--- config.mk ---
export PLATFORM = asap7
export DESIGN_NAME = hsv_encoder_decoder_flat
export DESIGN_NICKNAME = d
export VERILOG_FILES = /design/src/rtl/hsv_encoder_decoder_pkg.sv /design/src/rtl/hsv_encoder_decoder_if.sv /design/src/rtl/hsv_encoder_decoder_quad_phase.sv /design/src/rtl/hsv_encoder_decoder.sv /design/src/flat_wrapper.sv
export SDC_FILE = /design/constraint.sdc
export NUM_CORES = 1
export LEC_CHECK = 0
export BUFFER_PORTS_ARGS = -buffer_cell BUFx2_ASAP7_75t_R
export CORE_ASPECT_RATIO = 1.1
export CORE_MARGIN = 1
export CORE_UTILIZATION = 58
export CORNER = BC
export DETAILED_ROUTE_END_ITERATION = 6
export PLACE_DENSITY_LB_ADDON = 0.3
export SLEW_MARGIN = 20
export SYNTH_ARGS = -nofsm -noshare
export SYNTH_HDL_FRONTEND = slang
export SYNTH_HIERARCHICAL = 1
export SYNTH_MINIMUM_KEEP_SIZE = 0
export SYNTH_SLANG_ARGS = --single-unit
--- constraint.sdc ---
# times in ps, capacitances in fF
create_clock -name clk -period 270 [get_ports clk]
set_input_delay 54 -clock clk [delete_from_list [all_inputs] [get_ports clk]]
set_output_delay 54 -clock clk [all_outputs]
set_load 2 [all_outputs]
--- src/rtl/hsv_encoder_decoder_pkg.sv ---
`default_nettype none
// ---------------------------------------------------------------------------
// hsv_encoder_decoder_pkg : phase codes and transition helpers for the quadrature decoder
// Rev 1.0
// ---------------------------------------------------------------------------
package hsv_encoder_decoder_pkg;

  localparam logic [1:0] PH_00 = 2'b00;
  localparam logic [1:0] PH_01 = 2'b01;
  localparam logic [1:0] PH_11 = 2'b11;
  localparam logic [1:0] PH_10 = 2'b10;

  localparam int QCNT_W = 4;
  localparam logic signed [QCNT_W-1:0] DIR_CW  = 4'sd1;
  localparam logic signed [QCNT_W-1:0] DIR_CCW = -4'sd1;
  localparam logic signed [QCNT_W-1:0] QFULL   = 4'sd4;

  typedef enum logic [1:0] {
    MV_NONE,
    MV_CW,
    MV_CCW,
    MV_ILLEGAL
  } move_e;

  typedef enum logic [0:0] {
    ST_UNPRIMED,
    ST_PRIMED
  } prime_e;

  function automatic logic [1:0] next_cw(input logic [1:0] ph);
    case (ph)
      PH_00:   return PH_01;
      PH_01:   return PH_11;
      PH_11:   return PH_10;
      default: return PH_00;
    endcase
  endfunction

  // Gray-code neighbours: one bit changing is a quarter step, both is illegal
  function automatic move_e classify(input logic [1:0] prev, input logic [1:0] cur);
    if (cur == prev)          return MV_NONE;
    if (cur == ~prev)         return MV_ILLEGAL;
    if (cur == next_cw(prev)) return MV_CW;
    return MV_CCW;
  endfunction

endpackage
`default_nettype wire

--- src/rtl/hsv_encoder_decoder_if.sv ---
`default_nettype none
// ---------------------------------------------------------------------------
// hsv_encoder_decoder_if : encoder inputs and control-value outputs of one rotary encoder
// Rev 1.0
// ---------------------------------------------------------------------------
interface hsv_encoder_decoder_if #(
  parameter int WIDTH = 8
);
  logic             enc_a;
  logic             enc_b;
  logic             clear;
  logic [WIDTH-1:0] value;
  logic             step_up;
  logic             step_down;
  logic             phase_err;

  modport master (
    output enc_a, enc_b, clear,
    input  value, step_up, step_down, phase_err
  );

  modport slave (
    input  enc_a, enc_b, clear,
    output value, step_up, step_down, phase_err
  );
endinterface
`default_nettype wire

--- src/rtl/hsv_encoder_decoder_quad_phase.sv ---
`default_nettype none
// ---------------------------------------------------------------------------
// hsv_encoder_decoder_quad_phase : quarter-step tracker producing detent pulses
// Rev 1.0
// ---------------------------------------------------------------------------
module hsv_encoder_decoder_quad_phase
  import hsv_encoder_decoder_pkg::*;
(
  input  wire logic clk,
  input  wire logic reset_n,
  input  wire logic i_enc_a,
  input  wire logic i_enc_b,
  input  wire logic i_clear,
  output logic      o_det_up,
  output logic      o_det_dn,
  output logic      o_err
);

  prime_e                    r_state;
  prime_e                    w_state_nxt;
  logic [1:0]                r_prev;
  logic signed [QCNT_W-1:0]  r_qcnt;
  logic                      r_det_up;
  logic                      r_det_dn;
  logic                      r_err;

  logic [1:0]                w_cur;
  move_e                     w_move;
  logic signed [QCNT_W-1:0]  w_delta;
  logic signed [QCNT_W-1:0]  w_qsum;
  logic signed [QCNT_W-1:0]  w_qcnt_nxt;
  logic                      w_up_nxt;
  logic                      w_dn_nxt;
  logic                      w_err_nxt;

  assign w_cur  = {i_enc_a, i_enc_b};
  assign w_move = classify(r_prev, w_cur);
  assign w_qsum = r_qcnt + w_delta;

  always_comb begin
    w_state_nxt = ST_PRIMED;
    w_delta     = '0;
    w_qcnt_nxt  = r_qcnt;
    w_up_nxt    = 1'b0;
    w_dn_nxt    = 1'b0;
    w_err_nxt   = 1'b0;
    case (w_move)
      MV_CW:   w_delta = DIR_CW;
      MV_CCW:  w_delta = DIR_CCW;
      default: w_delta = '0;
    endcase
    if (r_state == ST_PRIMED) begin
      if (w_move == MV_ILLEGAL) begin
        w_err_nxt  = 1'b1;
        w_qcnt_nxt = '0;
      end else if (w_move != MV_NONE) begin
        // Rest position closes the detent whether it was full, partial or reversed
        if (w_cur == PH_00) begin
          w_qcnt_nxt = '0;
          w_up_nxt   = (w_qsum == QFULL);
          w_dn_nxt   = (w_qsum == -QFULL);
        end else begin
          w_qcnt_nxt = w_qsum;
        end
      end
    end
    if (i_clear) begin
      w_qcnt_nxt = '0;
      w_up_nxt   = 1'b0;
      w_dn_nxt   = 1'b0;
    end
  end

  always_ff @(posedge clk or negedge reset_n) begin
    if (!reset_n) begin
      r_state  <= ST_UNPRIMED;
      r_prev   <= PH_00;
      r_qcnt   <= '0;
      r_det_up <= 1'b0;
      r_det_dn <= 1'b0;
      r_err    <= 1'b0;
    end else begin
      r_state  <= w_state_nxt;
      r_prev   <= w_cur;
      r_qcnt   <= w_qcnt_nxt;
      r_det_up <= w_up_nxt;
      r_det_dn <= w_dn_nxt;
      r_err    <= w_err_nxt;
    end
  end

  assign o_det_up = r_det_up;
  assign o_det_dn = r_det_dn;
  assign o_err    = r_err;

endmodule
`default_nettype wire

--- src/rtl/hsv_encoder_decoder.sv ---
`default_nettype none
// ---------------------------------------------------------------------------
// hsv_encoder_decoder : quadrature rotary-encoder decoder driving a bounded control value
// Rev 1.0
// ---------------------------------------------------------------------------
module hsv_encoder_decoder
  import hsv_encoder_decoder_pkg::*;
#(
  parameter int WIDTH   = 8,
  parameter int MAX_VAL = 255,
  parameter int INIT    = 0,
  parameter int STEP    = 1,
  parameter int WRAP    = 0
) (
  input  wire logic             clk,
  input  wire logic             reset_n,
  hsv_encoder_decoder_if.slave  bus
);

  localparam int              EW        = WIDTH + 1;
  localparam logic [EW-1:0]   c_max     = EW'(MAX_VAL);
  localparam logic [EW-1:0]   c_step    = EW'(STEP);
  localparam logic [EW-1:0]   c_mod     = EW'(MAX_VAL + 1);
  localparam logic [WIDTH-1:0] c_init   = WIDTH'(INIT);

  logic             w_det_up;
  logic             w_det_dn;
  logic             w_det_err;
  logic [EW-1:0]    w_val_ext;
  logic [WIDTH-1:0] w_up_val;
  logic [WIDTH-1:0] w_dn_val;

  logic [WIDTH-1:0] r_value;
  logic             r_step_up;
  logic             r_step_dn;
  logic             r_phase_err;

  hsv_encoder_decoder_quad_phase u_quad (
    .clk      (clk),
    .reset_n  (reset_n),
    .i_enc_a  (bus.enc_a),
    .i_enc_b  (bus.enc_b),
    .i_clear  (bus.clear),
    .o_det_up (w_det_up),
    .o_det_dn (w_det_dn),
    .o_err    (w_det_err)
  );

  assign w_val_ext = {1'b0, r_value};

  // One extra bit keeps value+STEP and value+MAX_VAL+1 from overflowing
  always_comb begin
    w_up_val = WIDTH'(c_max);
    if (w_val_ext <= c_max - c_step) begin
      w_up_val = WIDTH'(w_val_ext + c_step);
    end else if (WRAP != 0) begin
      w_up_val = WIDTH'(w_val_ext + c_step - c_mod);
    end
    w_dn_val = '0;
    if (w_val_ext >= c_step) begin
      w_dn_val = WIDTH'(w_val_ext - c_step);
    end else if (WRAP != 0) begin
      w_dn_val = WIDTH'(w_val_ext + c_mod - c_step);
    end
  end

  always_ff @(posedge clk or negedge reset_n) begin
    if (!reset_n) begin
      r_value     <= c_init;
      r_step_up   <= 1'b0;
      r_step_dn   <= 1'b0;
      r_phase_err <= 1'b0;
    end else begin
      r_phase_err <= w_det_err;
      r_step_up   <= w_det_up & ~bus.clear;
      r_step_dn   <= w_det_dn & ~bus.clear;
      if (bus.clear) begin
        r_value <= c_init;
      end else if (w_det_up) begin
        r_value <= w_up_val;
      end else if (w_det_dn) begin
        r_value <= w_dn_val;
      end
    end
  end

  assign bus.value     = r_value;
  assign bus.step_up   = r_step_up;
  assign bus.step_down = r_step_dn;
  assign bus.phase_err = r_phase_err;

endmodule
`default_nettype wire
--- src/flat_wrapper.sv ---
// flat-port wrapper written by rule: the top's interface ports become plain ports
module hsv_encoder_decoder_flat import hsv_encoder_decoder_pkg::*;
#(
  parameter int WIDTH   = 8,
  parameter int MAX_VAL = 255,
  parameter int INIT    = 0,
  parameter int STEP    = 1,
  parameter int WRAP    = 0
)
  (clk, reset_n, bus_enc_a, bus_enc_b, bus_clear, bus_value, bus_step_up, bus_step_down, bus_phase_err);
  hsv_encoder_decoder_if #(.WIDTH(WIDTH)) bus_i ();
  input  wire logic clk;
  input  wire logic reset_n;
  input wire logic [$bits(bus_i.enc_a)-1:0] bus_enc_a;
  input wire logic [$bits(bus_i.enc_b)-1:0] bus_enc_b;
  input wire logic [$bits(bus_i.clear)-1:0] bus_clear;
  output wire logic [$bits(bus_i.value)-1:0] bus_value;
  output wire logic [$bits(bus_i.step_up)-1:0] bus_step_up;
  output wire logic [$bits(bus_i.step_down)-1:0] bus_step_down;
  output wire logic [$bits(bus_i.phase_err)-1:0] bus_phase_err;
  assign bus_i.enc_a = bus_enc_a;
  assign bus_i.enc_b = bus_enc_b;
  assign bus_i.clear = bus_clear;
  assign bus_value = bus_i.value;
  assign bus_step_up = bus_i.step_up;
  assign bus_step_down = bus_i.step_down;
  assign bus_phase_err = bus_i.phase_err;
  hsv_encoder_decoder #(.WIDTH(WIDTH), .MAX_VAL(MAX_VAL), .INIT(INIT), .STEP(STEP), .WRAP(WRAP)) u_core (.clk(clk), .reset_n(reset_n), .bus(bus_i));
endmodule
==> impl_metrics.json <==
{
  "status": "completed",
  "pwr-share-seq": 0.360,
  "die_width_um": 7.74,
  "startpoint_type": "flop",
  "ys_warn_count": 34,
  "p_leak_uw": 0.0116,
  "finalCritPeriodShare": 0.889,
  "cp_max_fo": 3,
  "numCtsBuffers": 3,
  "final_util": 0.675,
  "max_cap_viol_count": 0,
  "start_util": 0.597,
  "clock_skew_ps": 3.02,
  "cts_max_level": 1,
  "dieArea_um2": 64.3,
  "grt_pass1_vias": 1293,
  "relSlewSlack": 0.763,
  "fp.dieH_um": 8.31,
  "cp.arrival_ps": 265,
  "timing.rr.start": "u_core/u_quad/r_prev[1]",
  "layout_setup_ws_ps": 30.0,
  "num_vias": 1440,
  "grt_pass1_wl_um": 585,
  "drive_above_1_share": 0.253,
  "synth_area_um2": 21.0,
  "wl_um": 353,
  "hold_class": "primary input to asynchronous set/reset pin",
  "cts.clk_slew.worst_paths_ps": 29,
  "drtIter0Drc": 26,
  "wl_per_cell_um": 1.55,
  "cts_hold_buf": 0,
  "nets": 189,
  "power_frac_comb": 0.479,
  "peakVddDrop_mv": 10.4,
  "cp-startpoint": "u_core/u_quad/r_prev[1]",
  "grt_overflow": 0,
  "pin_count": 16,
  "synthCells": 150,
  "clockBufferDepth": 2,
  "cts_tree": "done",
  "grt_use_total": 0.0708,
  "pwr_density_cell_nw_per_um2": 15100,
  "gp_congestion": 0.526,
  "rr_worst_depth": 7,
  "rsz0062_at_grt": "no",
  "ys_seq_area_frac": 0.379,
  "drc": 0,
  "synthArstFlopShare": 1.00,
  "synth_flop_cell": "DFFASRHQNx1",
  "p_sw_frac": 0.438,
  "setup_viol": 0,
  "synth_seq_cells": 21,
  "p_int_uw": 201,
  "grt_max_degree": 22,
  "place_ws_ps": 17.1,
  "firstDrtPassIters": 3,
  "syn_area_per_cell_um2": 0.140,
  "drt.antenna.violating_nets": 0,
  "max_freq_ghz": 4.17,
  "endpoint_kind": "flop",
  "coreArea_um2": 35.2,
  "critical_path_class": "flop to flop",
  "n_antenna_cell": 0,
  "p_clk_frac": 0.161,
  "place_inst": 224,
  "finalNonFillerCells": 228,
  "vias_per_cell": 6.32,
  "cts_sinks": 21,
  "slew_violations": 0,
  "cts_resized": 0,
  "synthToLayoutAreaGrowth_pct": 13.0,
  "dp.final_hpwl_um": 272,
  "fillers": 204,
  "rows": 23,
  "worstMarginPinSlew_ps": 75.7,
  "finalHoldViolCount": 0,
  "p_switching_uw": 157,
  "io_buffers": 15,
  "cts_setup_buffers": 0,
  "ctsRootBufferMaster": "BUFx2",
  "required_ps": 295,
  "fin_tns_setup_ps": 0,
  "fin_crit_ps": 240,
  "yosys.cell_types.count": 38,
  "clock_latency_ps": 36
}
## per-layer routing
layer | GRT usage | vias to the layer above | routed length, um
M3 | 0.144 | 84 | 179
M2 | 0.167 | 791 | 131
M6 | 0 | 0 | 0
M7 | 0 | - | 0
M1 | - | 553 | -
M5 | 0.0178 | 0 | 7
M4 | 0.0169 | 12 | 34
## state kept, by name, indices dropped and copies added (netlist names)
| signal | cells |
|---|---|
| u_core/bus.value | 8 |
| u_core/u_quad/r_qcnt | 4 |
| u_core/u_quad/r_prev | 2 |
| u_core/bus.phase_err | 1 |
| u_core/bus.step_down | 1 |
| u_core/bus.step_up | 1 |
| u_core/u_quad/o_det_dn | 1 |
| u_core/u_quad/o_det_up | 1 |
| u_core/u_quad/o_err | 1 |
| u_core/u_quad/r_state | 1 |
## power groups by stage
stage / registers [uW] / logic, uW / clock network [uW]
after detailed placement: 132 / 171 / 0
after floorplan: 107 / 187 / 0
after global routing: 131 / 179 / 62.0
after CTS: 129 / 171 / 59.1
after global placement: 131 / 168 / 0
final: 129 / 171 / 57.5
## final timing paths
path	to	slack (ps)
worst max register to register	u_core/u_quad/o_det_up	30
worst max-delay path	u_core/u_quad/o_det_up	30
worst min register to register	u_core/bus.phase_err	32
min in group clk	u_core/bus.value[7]	29
max in group asynchronous	u_core/u_quad/r_qcnt[1]	230
worst min-delay path	u_core/bus.value[3]	22
## worst max-delay path, cell delays in order (launching register included)
cell,delay (ps)
DFFASRHQNx1,54
XNOR2x2,33
XNOR2x1,19
OR2x2,20
FAx1,38
OR4x1,30
INVx1,10
AND4x2,26
## cell families after synthesis
group | Yosys count | synth area share
AOI/OAI and AO/OA | 37 | 0.195
DFF | 21 | 0.379
buffers and inverters | 30 | 0.0937
and+or+nand+nor | 50 | 0.247
xor gates and xnor gates | 9 | 0.0715
adders and majority gates | 1 | 0.00972
other | 2 | 0.00416
## cell usage after synthesis (2+ instances only)
cell type / n / area [um^2]
OAI22x1: 2 / 0.292
BUFx6f: 4 / 0.583
OAI21x1: 3 / 0.350
XNOR2x2: 5 / 0.802
NAND3x1: 3 / 0.481
AOI21x1: 4 / 0.467
NOR2x1: 6 / 0.525
OR4x1: 4 / 0.408
DFFASRHQNx1: 21 / 7.96
OR5x1: 2 / 0.233
NAND2x1: 7 / 0.612
TIEHIx1: 2 / 0.0875
INVx1: 21 / 0.919
AO21x1: 14 / 1.22
AND3x1: 5 / 0.437
OR2x2: 4 / 0.350
AND4x2: 3 / 0.350
OR3x1: 2 / 0.175
OR3x2: 2 / 0.204
NOR3x1: 2 / 0.321
AND4x1: 3 / 0.306
AO32x1: 3 / 0.350
AND2x2: 2 / 0.175
OA21x2: 4 / 0.408
BUFx3: 4 / 0.350
XNOR2x1: 3 / 0.525
AND5x1: 2 / 0.233
AO221x1: 3 / 0.437
## stage by stage
| step | power [uW] | cell area, um^2 | hold slack, ps |
|---|---|---|---|
| finish | 358 | 23.8 | 22.1 |
| global route | 372 | 23.8 | 21.4 |
| CTS | 359 | 23.8 | 22.2 |
| detailed placement | 302 | 23.4 | 31.6 |
| global placement | 300 | 23.4 | 31.6 |
| floorplan | 294 | 21.9 | 30.8 |
## cells in the final DEF (no fill, tap or decap), types with 3 or more instances in the layout
| master | count |
|---|---|
| AND3x1 | 5 |
| AND4x1 | 3 |
| AND4x2 | 3 |
| AO21x1 | 14 |
| AO221x1 | 3 |
| AO32x1 | 3 |
| AOI21x1 | 4 |
| BUFx2 | 18 |
| DFFASRHQNx1 | 21 |
| INVx1 | 21 |
| NAND2x1 | 7 |
| NAND3x1 | 3 |
| NOR2x1 | 6 |
| OA21x2 | 4 |
| OAI21x1 | 3 |
| OR2x2 | 4 |
| OR4x1 | 4 |
| TIEHIx1 | 22 |
| XNOR2x1 | 3 |
| XNOR2x2 | 5 |
## final cells by class
class / count / area, um^2 / area share
inverters: 21 / 0.919 / 0.0387
flip-flops and latches: 21 / 7.96 / 0.335
clock buffers: 3 / 0.219 / 0.00921
clock inverters: 1 / 0.0875 / 0.00368
repair buffers: 17 / 1.27 / 0.0534
tie cells: 22 / 0.962 / 0.0405
multi-input cells: 97 / 11.0 / 0.463
well taps: 46 / 1.34 / 0.0565
(Power assumes the default switching activity.)
